--- src/rtl/axil_cfg_pkg.sv ---
// Shared types and the boot-time register table for the AXI4-Lite configuration sequencer.
// Readback verification is enabled by defining AXIL_CFG_VERIFY_EN.
package axil_cfg_pkg;

    typedef enum logic [2:0] {
        IDLE,
        W_REQ,
        W_RESP,
        R_REQ,
        R_DATA,
        FINISH
    } cfg_state_t;

    localparam logic [1:0] RESP_OKAY   = 2'b00;
    localparam logic [1:0] RESP_SLVERR = 2'b10;
    localparam logic [1:0] RESP_DECERR = 2'b11;

    typedef struct packed {
        logic [31:0] addr;
        logic [31:0] data;
    } cfg_entry_t;

    // Deepest table a build may ask for; N_ENTRIES picks a prefix of it.
    localparam int CFG_DEPTH = 16;

    localparam cfg_entry_t [0:CFG_DEPTH-1] CFG_TABLE = '{
        '{addr: 32'h0000_0000, data: 32'h1111_1111},
        '{addr: 32'h0000_0004, data: 32'h2222_2222},
        '{addr: 32'h0000_0008, data: 32'h3333_3333},
        '{addr: 32'h0000_000C, data: 32'h4444_4444},
        '{addr: 32'h0000_0000, data: 32'h5555_0004},
        '{addr: 32'h0000_0004, data: 32'h5555_0005},
        '{addr: 32'h0000_0008, data: 32'h5555_0006},
        '{addr: 32'h0000_000C, data: 32'h5555_0007},
        '{addr: 32'h0000_0000, data: 32'h6666_0008},
        '{addr: 32'h0000_0004, data: 32'h6666_0009},
        '{addr: 32'h0000_0008, data: 32'h6666_000A},
        '{addr: 32'h0000_000C, data: 32'h6666_000B},
        '{addr: 32'h0000_0000, data: 32'h7777_000C},
        '{addr: 32'h0000_0004, data: 32'h7777_000D},
        '{addr: 32'h0000_0008, data: 32'h7777_000E},
        '{addr: 32'h0000_000C, data: 32'h7777_000F}
    };

endpackage

--- src/rtl/axil_cfg_if.sv ---
// AXI4-Lite bus bundle between the configuration sequencer and the register slave.
// Read channels are only exercised when AXIL_CFG_VERIFY_EN is defined.
interface axil_cfg_if #(
    parameter int ADDR_W = 32,
    parameter int DATA_W = 32
);

    logic [ADDR_W-1:0] awaddr;
    logic              awvalid;
    logic              awready;
    logic [DATA_W-1:0] wdata;
    logic [3:0]        wstrb;
    logic              wvalid;
    logic              wready;
    logic [1:0]        bresp;
    logic              bvalid;
    logic              bready;
    logic [ADDR_W-1:0] araddr;
    logic              arvalid;
    logic              arready;
    logic [DATA_W-1:0] rdata;
    logic [1:0]        rresp;
    logic              rvalid;
    logic              rready;

    modport master (
        output awaddr, awvalid, wdata, wstrb, wvalid, bready,
        output araddr, arvalid, rready,
        input  awready, wready, bresp, bvalid,
        input  arready, rdata, rresp, rvalid
    );

    modport slave (
        input  awaddr, awvalid, wdata, wstrb, wvalid, bready,
        input  araddr, arvalid, rready,
        output awready, wready, bresp, bvalid,
        output arready, rdata, rresp, rvalid
    );

endinterface

--- src/rtl/axil_cfg_rom.sv ---
// Combinational lookup of one configuration table entry by index.
// Indices at or beyond N_ENTRIES read back as all-zero.
module axil_cfg_rom
    import axil_cfg_pkg::*;
#(
    parameter int N_ENTRIES = 4,
    parameter int IDX_W     = 3
) (
    input  logic [IDX_W-1:0] idx,
    output cfg_entry_t       entry
);

    // Select the table row matching idx.
    always_comb begin
        entry = '0;
        for (int i = 0; i < N_ENTRIES; i++) begin
            if (idx == IDX_W'(i)) entry = CFG_TABLE[i[3:0]];
        end
    end

endmodule

--- src/rtl/axil_cfg_sequencer.sv ---
// AXI4-Lite master that writes the boot table into the register slave on start.
// Define AXIL_CFG_VERIFY_EN to read back and compare every entry after writing it.
module axil_cfg_sequencer
    import axil_cfg_pkg::*;
#(
    parameter int N_ENTRIES = 4,
    parameter int ADDR_W    = 32,
    parameter int DATA_W    = 32
) (
    input  logic       aclk,
    input  logic       aresetn,
    input  logic       start,
    output logic       done,
    output logic       err,
    axil_cfg_if.master m_axil
);

    localparam int IDX_W = $clog2(N_ENTRIES + 1);
    localparam logic [IDX_W-1:0] LAST_IDX = IDX_W'(N_ENTRIES - 1);

    cfg_state_t        state_q, state_d;
    logic [IDX_W-1:0]  idx_q, idx_d;
    logic [IDX_W-1:0]  ld_idx;
    cfg_entry_t        entry;
    logic              awvalid_q, awvalid_d;
    logic              wvalid_q, wvalid_d;
    logic              bready_q, bready_d;
    logic              done_q, done_d;
    logic              err_q, err_d;
    logic [ADDR_W-1:0] awaddr_q, awaddr_d;
    logic [DATA_W-1:0] wdata_q, wdata_d;
    logic              advance;
    logic              abort;
`ifdef AXIL_CFG_VERIFY_EN
    logic              arvalid_q, arvalid_d;
    logic              rready_q, rready_d;
    logic [ADDR_W-1:0] araddr_q, araddr_d;
`endif

    // Entry to load next: row 0 on a fresh run, otherwise the following row.
    always_comb begin
        ld_idx = (state_q == IDLE) ? '0 : idx_q + 1'b1;
    end

    axil_cfg_rom #(
        .N_ENTRIES (N_ENTRIES),
        .IDX_W     (IDX_W)
    ) u_rom (
        .idx   (ld_idx),
        .entry (entry)
    );

    // State register and registered bus outputs.
    always_ff @(posedge aclk) begin
        if (!aresetn) begin
            state_q   <= IDLE;
            idx_q     <= '0;
            awvalid_q <= 1'b0;
            wvalid_q  <= 1'b0;
            bready_q  <= 1'b0;
            done_q    <= 1'b0;
            err_q     <= 1'b0;
            awaddr_q  <= '0;
            wdata_q   <= '0;
`ifdef AXIL_CFG_VERIFY_EN
            arvalid_q <= 1'b0;
            rready_q  <= 1'b0;
            araddr_q  <= '0;
`endif
        end else begin
            state_q   <= state_d;
            idx_q     <= idx_d;
            awvalid_q <= awvalid_d;
            wvalid_q  <= wvalid_d;
            bready_q  <= bready_d;
            done_q    <= done_d;
            err_q     <= err_d;
            awaddr_q  <= awaddr_d;
            wdata_q   <= wdata_d;
`ifdef AXIL_CFG_VERIFY_EN
            arvalid_q <= arvalid_d;
            rready_q  <= rready_d;
            araddr_q  <= araddr_d;
`endif
        end
    end

    // Next-state and next-output decode for the table walk.
    always_comb begin
        state_d   = state_q;
        idx_d     = idx_q;
        awvalid_d = awvalid_q;
        wvalid_d  = wvalid_q;
        bready_d  = bready_q;
        done_d    = done_q;
        err_d     = err_q;
        awaddr_d  = awaddr_q;
        wdata_d   = wdata_q;
`ifdef AXIL_CFG_VERIFY_EN
        arvalid_d = arvalid_q;
        rready_d  = rready_q;
        araddr_d  = araddr_q;
`endif
        advance   = 1'b0;
        abort     = 1'b0;

        unique case (state_q)
            IDLE: begin
                if (start) begin
                    done_d    = 1'b0;
                    err_d     = 1'b0;
                    idx_d     = '0;
                    awvalid_d = 1'b1;
                    wvalid_d  = 1'b1;
                    awaddr_d  = ADDR_W'(entry.addr);
                    wdata_d   = DATA_W'(entry.data);
                    state_d   = W_REQ;
                end
            end
            W_REQ: begin
                // AW and W complete independently; wait for both.
                awvalid_d = awvalid_q & ~m_axil.awready;
                wvalid_d  = wvalid_q & ~m_axil.wready;
                if (!awvalid_d && !wvalid_d) begin
                    bready_d = 1'b1;
                    state_d  = W_RESP;
                end
            end
            W_RESP: begin
                if (m_axil.bvalid) begin
                    bready_d = 1'b0;
                    if (m_axil.bresp != RESP_OKAY) begin
                        abort = 1'b1;
                    end else begin
`ifdef AXIL_CFG_VERIFY_EN
                        arvalid_d = 1'b1;
                        araddr_d  = awaddr_q;
                        state_d   = R_REQ;
`else
                        advance = 1'b1;
`endif
                    end
                end
            end
`ifdef AXIL_CFG_VERIFY_EN
            R_REQ: begin
                if (m_axil.arready) begin
                    arvalid_d = 1'b0;
                    rready_d  = 1'b1;
                    state_d   = R_DATA;
                end
            end
            R_DATA: begin
                // wdata_q still holds this entry's data.
                if (m_axil.rvalid) begin
                    rready_d = 1'b0;
                    if (m_axil.rresp != RESP_OKAY ||
                        m_axil.rdata != wdata_q) begin
                        abort = 1'b1;
                    end else begin
                        advance = 1'b1;
                    end
                end
            end
`endif
            FINISH: begin
                state_d = IDLE;
            end
            default: begin
                state_d = IDLE;
            end
        endcase

        if (abort) begin
            err_d   = 1'b1;
            done_d  = 1'b1;
            state_d = FINISH;
        end else if (advance) begin
            if (idx_q == LAST_IDX) begin
                done_d  = 1'b1;
                state_d = FINISH;
            end else begin
                idx_d     = idx_q + 1'b1;
                awvalid_d = 1'b1;
                wvalid_d  = 1'b1;
                awaddr_d  = ADDR_W'(entry.addr);
                wdata_d   = DATA_W'(entry.data);
                state_d   = W_REQ;
            end
        end
    end

    assign done           = done_q;
    assign err            = err_q;
    assign m_axil.awaddr  = awaddr_q;
    assign m_axil.awvalid = awvalid_q;
    assign m_axil.wdata   = wdata_q;
    assign m_axil.wstrb   = 4'hF;
    assign m_axil.wvalid  = wvalid_q;
    assign m_axil.bready  = bready_q;
`ifdef AXIL_CFG_VERIFY_EN
    assign m_axil.araddr  = araddr_q;
    assign m_axil.arvalid = arvalid_q;
    assign m_axil.rready  = rready_q;
`else
    assign m_axil.araddr  = '0;
    assign m_axil.arvalid = 1'b0;
    assign m_axil.rready  = 1'b0;
`endif

endmodule

--- src/flat_wrapper.sv ---
// flat-port wrapper written by rule: the top's interface ports become plain ports
module axil_cfg_sequencer_flat import axil_cfg_pkg::*;
#(
    parameter int N_ENTRIES = 4,
    parameter int ADDR_W    = 32,
    parameter int DATA_W    = 32
)
  (aclk, aresetn, start, done, err, m_axil_awaddr, m_axil_awvalid, m_axil_wdata, m_axil_wstrb, m_axil_wvalid, m_axil_bready, m_axil_araddr, m_axil_arvalid, m_axil_rready, m_axil_awready, m_axil_wready, m_axil_bresp, m_axil_bvalid, m_axil_arready, m_axil_rdata, m_axil_rresp, m_axil_rvalid);
  axil_cfg_if #(.ADDR_W(ADDR_W), .DATA_W(DATA_W)) m_axil_i ();
  input  logic aclk;
  input  logic aresetn;
  input  logic start;
  output logic done;
  output logic err;
  output wire logic [$bits(m_axil_i.awaddr)-1:0] m_axil_awaddr;
  output wire logic [$bits(m_axil_i.awvalid)-1:0] m_axil_awvalid;
  output wire logic [$bits(m_axil_i.wdata)-1:0] m_axil_wdata;
  output wire logic [$bits(m_axil_i.wstrb)-1:0] m_axil_wstrb;
  output wire logic [$bits(m_axil_i.wvalid)-1:0] m_axil_wvalid;
  output wire logic [$bits(m_axil_i.bready)-1:0] m_axil_bready;
  output wire logic [$bits(m_axil_i.araddr)-1:0] m_axil_araddr;
  output wire logic [$bits(m_axil_i.arvalid)-1:0] m_axil_arvalid;
  output wire logic [$bits(m_axil_i.rready)-1:0] m_axil_rready;
  input wire logic [$bits(m_axil_i.awready)-1:0] m_axil_awready;
  input wire logic [$bits(m_axil_i.wready)-1:0] m_axil_wready;
  input wire logic [$bits(m_axil_i.bresp)-1:0] m_axil_bresp;
  input wire logic [$bits(m_axil_i.bvalid)-1:0] m_axil_bvalid;
  input wire logic [$bits(m_axil_i.arready)-1:0] m_axil_arready;
  input wire logic [$bits(m_axil_i.rdata)-1:0] m_axil_rdata;
  input wire logic [$bits(m_axil_i.rresp)-1:0] m_axil_rresp;
  input wire logic [$bits(m_axil_i.rvalid)-1:0] m_axil_rvalid;
  assign m_axil_awaddr = m_axil_i.awaddr;
  assign m_axil_awvalid = m_axil_i.awvalid;
  assign m_axil_wdata = m_axil_i.wdata;
  assign m_axil_wstrb = m_axil_i.wstrb;
  assign m_axil_wvalid = m_axil_i.wvalid;
  assign m_axil_bready = m_axil_i.bready;
  assign m_axil_araddr = m_axil_i.araddr;
  assign m_axil_arvalid = m_axil_i.arvalid;
  assign m_axil_rready = m_axil_i.rready;
  assign m_axil_i.awready = m_axil_awready;
  assign m_axil_i.wready = m_axil_wready;
  assign m_axil_i.bresp = m_axil_bresp;
  assign m_axil_i.bvalid = m_axil_bvalid;
  assign m_axil_i.arready = m_axil_arready;
  assign m_axil_i.rdata = m_axil_rdata;
  assign m_axil_i.rresp = m_axil_rresp;
  assign m_axil_i.rvalid = m_axil_rvalid;
  axil_cfg_sequencer #(.N_ENTRIES(N_ENTRIES), .ADDR_W(ADDR_W), .DATA_W(DATA_W)) u_core (.aclk(aclk), .aresetn(aresetn), .start(start), .done(done), .err(err), .m_axil(m_axil_i));
endmodule
--- config.mk ---
export PLATFORM = ihp-sg13g2
export DESIGN_NAME = axil_cfg_sequencer_flat
export DESIGN_NICKNAME = d
export VERILOG_FILES = /design/src/rtl/axil_cfg_pkg.sv /design/src/rtl/axil_cfg_if.sv /design/src/rtl/axil_cfg_rom.sv /design/src/rtl/axil_cfg_sequencer.sv /design/src/flat_wrapper.sv
export SDC_FILE = /design/constraint.sdc
export NUM_CORES = 1
export LEC_CHECK = 0
export ABC_AREA = 1
export BUFFER_PORTS_ARGS = -buffer_cell sg13g2_buf_2
export CAP_MARGIN = 30
export CORE_ASPECT_RATIO = 0.9
export CORE_MARGIN = 17
export CORE_UTILIZATION = 47
export DETAILED_ROUTE_END_ITERATION = 16
export PLACE_DENSITY = 0.91
export SETUP_SLACK_MARGIN = 0.05
export SLEW_MARGIN = 30
export SYNTH_ARGS = -nofsm -noshare
export SYNTH_HDL_FRONTEND = slang
export SYNTH_SLANG_ARGS = --single-unit
--- constraint.sdc ---
create_clock -name aclk -period 1.3 [get_ports aclk]
set_clock_uncertainty 0.2 [all_clocks]
set_input_delay 0.195 -clock aclk [delete_from_list [all_inputs] [get_ports aclk]]
set_output_delay 0.195 -clock aclk [all_outputs]
set_load 0.005 [all_outputs]
==> results_dict.tcl, run 1 <==
set metrics [dict create \
    synth-xor-area-share 0.00278 \
    row_count 25 \
    antenna_found_initial 0 \
    report.final.slew_viol_count 0 \
    ctsHtreeMaxLevel 4 \
    synth.largest_area_cell "dfrbpq_1" \
    critPathLaunchType "flop" \
    numClockSinks 68 \
    antennaDiodeCount 0 \
    die_w_um 145 \
    final-setup-viol-count 1 \
    hpwl_mm 7.85 \
    min-delay-start "start" \
    timing.final.crit_share 1.01 \
    grt_usage 0.0742 \
    ys_types 25 \
    post_drt_wl_per_cell_um 21.7 \
    reg2reg_to "u_core.m_axil.wdata[30]$_SDFF_PN0_" \
    avgSynthCellArea_um2 18.4 \
    max_freq_mhz 765 \
    hp-class "in2reg" \
    fin_area_um2 7440 \
    worst_slew_pin_slew_ps 215 \
    critPathKind "reg2reg" \
    wl_metal4_um 390 \
    drt_pass1_iterations 4 \
    synth_area_um2 5210 \
    syn2layout_area_growth_pct 42.6 \
    required_ps 1300 \
    ios 151 \
    worstReg2RegStart "u_core.state_q[1]$_SDFFE_PP0P_" \
    synth_mux_area_frac 0 \
    whs_endpoint "u_core.state_q[0]$_SDFFE_PN0P_" \
    violations "fanout limit, setup timing" \
    synth-seq-cells 68 \
    grt_max_degree 17 \
    ant_nets 0 \
    ys_top_cells_by_area "dfrbpq_1 64%, nor2b_1 7.1%, buf_1 6.5%" \
    totalWireLength_mm 10.5 \
    wl_metal3_mm 4.21 \
    final_hold_viol_count 0 \
    insertion_delay_ps 330 \
    overflow 0 \
    portBuffers 76 \
    vias_per_cell 4.57 \
    synth_compound_area_frac 0.0609 \
    status "finished, violations left" \
    instances_no_fill 482 \
    critical_path_arrival_ps 1310 \
    p_leak_nw 245 \
    yosys.area_share.simple 0.164 \
    r2r_cells 8 \
    cp-end-kind "flop" \
    finalSetupTns_ps -6.92 \
    period_minus_slack_ps 1310 \
    maxCapViolations 0 \
    die_area_um2 19400 \
    hold_path_depth 7 \
    fin_nets 516 \
    grt_pass1_vias 2279 \
    rsz0062_at_grt "true" \
    synth_comb_area_leader "simple AND/OR/NAND/NOR gates" \
    gp_congestion 0.551 \
    drive_above_1_share 0.326 \
    syn_inst 284 \
    clkTransAtPathRegs_ps 30 \
    grt_pass1_wl_mm 15.7 \
    vias 2202 \
    ys_seq_area_frac 0.639 \
    irDropWorstVdd_uv 19500 \
    r2r_slack_ps -7 \
    clockBufferDepth 2 \
    cts_tree "done" \
    fin_ws_ps -6.92 \
    first_iter_violations 130 \
    drt-metal2-wl_mm 5.86 \
    nWellTaps 0 \
    yosysTopAreaCellShare 0.639 \
    drv_fanout 1 \
    dp.cells 434 \
    ys_warn_count 1 \
    cp_max_fo 8 \
    powerDensity_nw_per_um2 692 \
    top_layer_used "Metal4" \
    numCtsBuffers 17 \
    root_buffer "buf_4" \
    max_slew_margin 0.914 \
    drcViolationCount 0 \
    die_h_um 134 \
    initial_core_util 0.500 \
    critical_path.startpoint "u_core.state_q[1]$_SDFFE_PP0P_" \
    placed_area_um2 6360 \
    core_area_um2 10400 \
]
## stage by stage
stage                     setup slack (ps)  utilization  total power, W  hold slack [ps]
final                                -6.92        0.713         0.00514             58.0
after CTS                             31.0        0.680         0.00500             22.1
after floorplan                        134            -         0.00331             62.9
after detailed placement             -46.8        0.610         0.00341             64.5
after global placement               -3.99        0.610         0.00339             63.1
after global routing                  -103        0.713         0.00534             70.2
## registers in the layout, indices dropped and copies added, names as in the netlist
signal,cells
u_core.done,1
u_core.err,1
u_core.idx_q,3
u_core.m_axil.awaddr,32
u_core.m_axil.awvalid,1
u_core.m_axil.bready,1
u_core.m_axil.wdata,25
u_core.m_axil.wvalid,1
u_core.state_q,3
## worst max-delay path, cell delays in order (launching register included)
cell and delay [ps]:
dfrbpq_1 210, inv_1 60, nand2_1 70, nor2_2 50
inv_2 30, buf_2 130, buf_1 190, nand3_1 150
a21oi_2 80
## area by class of cell
cell class	instances	area, µm²
Clock buffer	17	392
Clock inverter	12	65.3
Multi-Input combinational cell	133	1300
Inverter	24	145
Timing Repair Buffer	122	1420
Fill cell	455	3000
Sequential cell	68	3340
Tie cell	106	769
## cells in the mapped netlist
master / n
buf_1: 47
dfrbpq_1: 68
tiehi: 1
nor2b_2: 1
inv_1: 22
buf_2: 3
nor2_2: 3
nand4_1: 1
nor3_1: 3
nor2_1: 11
buf_4: 1
tielo: 1
inv_2: 1
inv_4: 1
buf_8: 5
nand3b_1: 1
nor2b_1: 41
a21oi_1: 22
buf_16: 1
o21ai_1: 13
nand2_2: 3
nand2_1: 15
xnor2_1: 1
nand3_1: 16
nand2b_1: 2
## layout by cell type (no fill, tap or decap), types with 11 or more instances in the layout
master    instances
a21oi_1          16
inv_1            32
nor2_1           11
tielo            34
dfrbpq_1         65
o21ai_1          13
buf_2            82
buf_8            20
tiehi            72
buf_1            22
nand2_1          12
nor2b_2          22
nor2b_1          20
nand3_1          16
## how the worst max path moves through the flow
stage / cells after the start / to
2_1_floorplan: 9 / u_core.m_axil.wdata[25]$_SDFF_PN0_
3_3_place_gp: 9 / u_core.m_axil.wdata[27]$_SDFF_PN0_
3_5_place_dp: 9 / u_core.m_axil.awaddr[9]$_SDFF_PN0_
4_1_cts: 11 / u_core.m_axil.wdata[28]$_SDFF_PN0_
5_1_grt: 7 / u_core.m_axil.wdata[10]$_SDFF_PN0_
6_report: 8 / u_core.m_axil.wdata[30]$_SDFF_PN0_
## report_power, final
part / internal (W) / switching, W / total, W
Sequential: 0.00292 / 0.0000261 / 0.00294
Clock: 0.000953 / 0.000586 / 0.00154
Combinational: 0.000322 / 0.000340 / 0.000662
## per-layer routing
layer	vias to the layer above	GRT usage
Metal1	1187	-
Metal3	50	0.103
Metal5	-	0
Metal2	965	0.206
Metal4	0	0.00416
## logic make-up after synthesis
family | count (synthesis)
simple gates | 97
buf+inv | 81
flops | 68
compound gates | 35
other cells | 2
xor+xnor | 1
## timing repair
action / 4_1_cts / 5_1_grt
setup endpoints to repair: 54 / 74
hold buffers: 4 / 0
gates resized for setup: 17 / 50
setup buffers: 15 / 5
pin swaps: 3 / 4
endpoints found under the hold margin: 10 / 0
Note: power is estimated with default switching activity, not from simulation.
==> run 2, diff against run 1 <==
CORE_UTILIZATION = 50   (was 47)
CTS_CLUSTER_DIAMETER = 120   (was default)
PLACE_DENSITY = 0.95   (was 0.91)
clock period = 1.55 ns   (was 1.3 ns; I/O delays follow)
==> run 2 against run 1 <==
- the run ends with fanout limit unresolved
- critical path depth grew 1
- non-clock buffer count decreased by 22
- fmax fell by 4.9%
- sequential power fell by 16%
- critical path type unchanged
- largest cell class unchanged
==> results_dict.tcl, run 2 (synthesis results as in run 1) <==
set metrics [dict create \
    max_freq_mhz 728 \
    p_leak_nw 249 \
    critical_path.startpoint "u_core.state_q[2]$_SDFFE_PN0P_" \
    fin_nets 494 \
    hpwl_mm 7.71 \
    grt_max_degree 17 \
    insertion_delay_ps 330 \
    critical-path-max-stage-delay_ps 190 \
    post_drt_wl_per_cell_um 21.4 \
    ant_nets 0 \
    maxCapViolations 0 \
    cp_num_cells 9 \
    powerDensity_nw_per_um2 607 \
    final-setup-viol-count 0 \
    violations "fanout limit" \
    antenna_found_initial 0 \
    worst_slew_pin_slew_ps 213 \
    core_area_um2 10100 \
    final_hold_viol_count 0 \
    die_w_um 142 \
    die_h_um 131 \
    totalWireLength_mm 9.83 \
    numClockSinks 68 \
    cp_cell_sequence "nor2_2, nand3_1, buf_4, nor2_2, inv_4, nand3_1, buf_4, buf_1, nor2b_1" \
    required_ps 1550 \
    ios 151 \
    critical_path_arrival_ps 1380 \
    reg2reg_to "u_core.m_axil.awaddr[19]$_SDFF_PN0_" \
    finalSetupTns_ps 0 \
    cp-end-kind "flop" \
    grt_pass1_vias 2206 \
    drv_fanout 1 \
    worstSetupEndpoint "u_core.m_axil.awaddr[19]$_SDFF_PN0_" \
    initial_core_util 0.516 \
    numCtsBuffers 17 \
    gp_congestion 0.488 \
    first_iter_violations 172 \
    clockBufferDepth 2 \
    drive_above_1_share 0.237 \
    portBuffers 76 \
    largest_reg_flops 32 \
    cp_top_family "buffers and inverters" \
    cpMaxStageDelayCell "dfrbpq_1" \
    vias_per_cell 4.55 \
    report.final.slew_viol_count 0 \
    r2r_cells 9 \
    r2r_slack_ps 180 \
    die_area_um2 18500 \
    grt_pass1_wl_mm 14.9 \
    clkTransAtPathRegs_ps 30 \
    timing.final.crit_share 0.886 \
    layout_commonest_cell "buf_2" \
    worstReg2RegStart "u_core.state_q[2]$_SDFFE_PN0P_" \
    overflow 0 \
    cp_max_fo 8 \
    finalPower_w 0.00416 \
    drt_pass1_iterations 4 \
    critPathLaunchType "flop" \
    final_cell_mix "77 x buf_2, 72 x tiehi, 68 x dfrbpq_1, 41 x nor2b_1" \
    irDropWorstVdd_uv 6280 \
    row_count 25 \
    nWellTaps 0 \
    max_slew_margin 0.915 \
    drcViolationCount 0 \
    period_minus_slack_ps 1370 \
    status "finished, violations left" \
    grt_usage 0.0735 \
    cts_tree "done" \
    min-delay-start "m_axil_awready" \
    ctsHtreeMaxLevel 4 \
    root_buffer "buf_4" \
    vias 2095 \
    path_buf_inv 4 \
    critPathKind "reg2reg" \
    hp-class "in2reg" \
    antennaDiodeCount 0 \
    rsz0062_at_grt "false" \
    syn2layout_area_growth_pct 31.2 \
]
## run 2: area by class of cell
cell class	instances	area, µm²
Sequential cell	68	3330
Fill cell	467	3270
Timing Repair Buffer	100	963
Clock buffer	17	392
Inverter	24	138
Multi-Input combinational cell	133	1180
Tie cell	106	769
Clock inverter	12	65.3
## run 2: layer usage
metal / vias up / track usage / wire length, µm
Metal1: 1142 / - / -
Metal5: - / 0 / 26
Metal2: 907 / 0.199 / 5670
Metal4: 3 / 0 / 270
Metal3: 43 / 0.105 / 3860
## run 2: metrics by stage
stage | hold slack [ps] | worst slack (ps) | area, µm² | instances | utilization
3_3_place_gp | 62.8 | 60.8 | 6320 | 426 | 0.624
3_5_place_dp | 64.3 | 41.8 | 6320 | 426 | 0.624
2_1_floorplan | 62.9 | 384 | 5970 | 388 | -
6_report | 14.8 | 176 | 6840 | 460 | 0.677
4_1_cts | 0.910 | 134 | 6810 | 458 | 0.673
5_1_grt | 16.4 | 56.3 | 6840 | 460 | 0.677
## run 2: worst min path at each step
stage,to,depth (start not counted)
6_report,u_core.m_axil.awvalid$_SDFF_PN0_,4
2_1_floorplan,u_core.m_axil.awaddr[12]$_SDFF_PN0_,1
3_5_place_dp,u_core.m_axil.wdata[11]$_SDFF_PN0_,1
4_1_cts,u_core.m_axil.awvalid$_SDFF_PN0_,4
5_1_grt,u_core.m_axil.awvalid$_SDFF_PN0_,4
3_3_place_gp,u_core.m_axil.awaddr[6]$_SDFF_PN0_,1
## run 2: power by group
part | switching (W) | internal [W]
Combinational | 0.000241 | 0.000157
Sequential | 0.0000217 | 0.00244
Clock | 0.000493 | 0.000799
Total | 0.000756 | 0.00340
## run 2: worst min-delay path: stages
cell and delay, ps:
buf_2 50, nor2_1 50, a21oi_1 100, a21oi_1 70
## run 2: what timing repair did
action                     4_1_cts  5_1_grt
hold endpoints to repair         1        1
setup buffers                    2        1
resized for setup                0        1
setup endpoints to repair       19       15
hold buffers                     1        1
pin swaps                        0        1
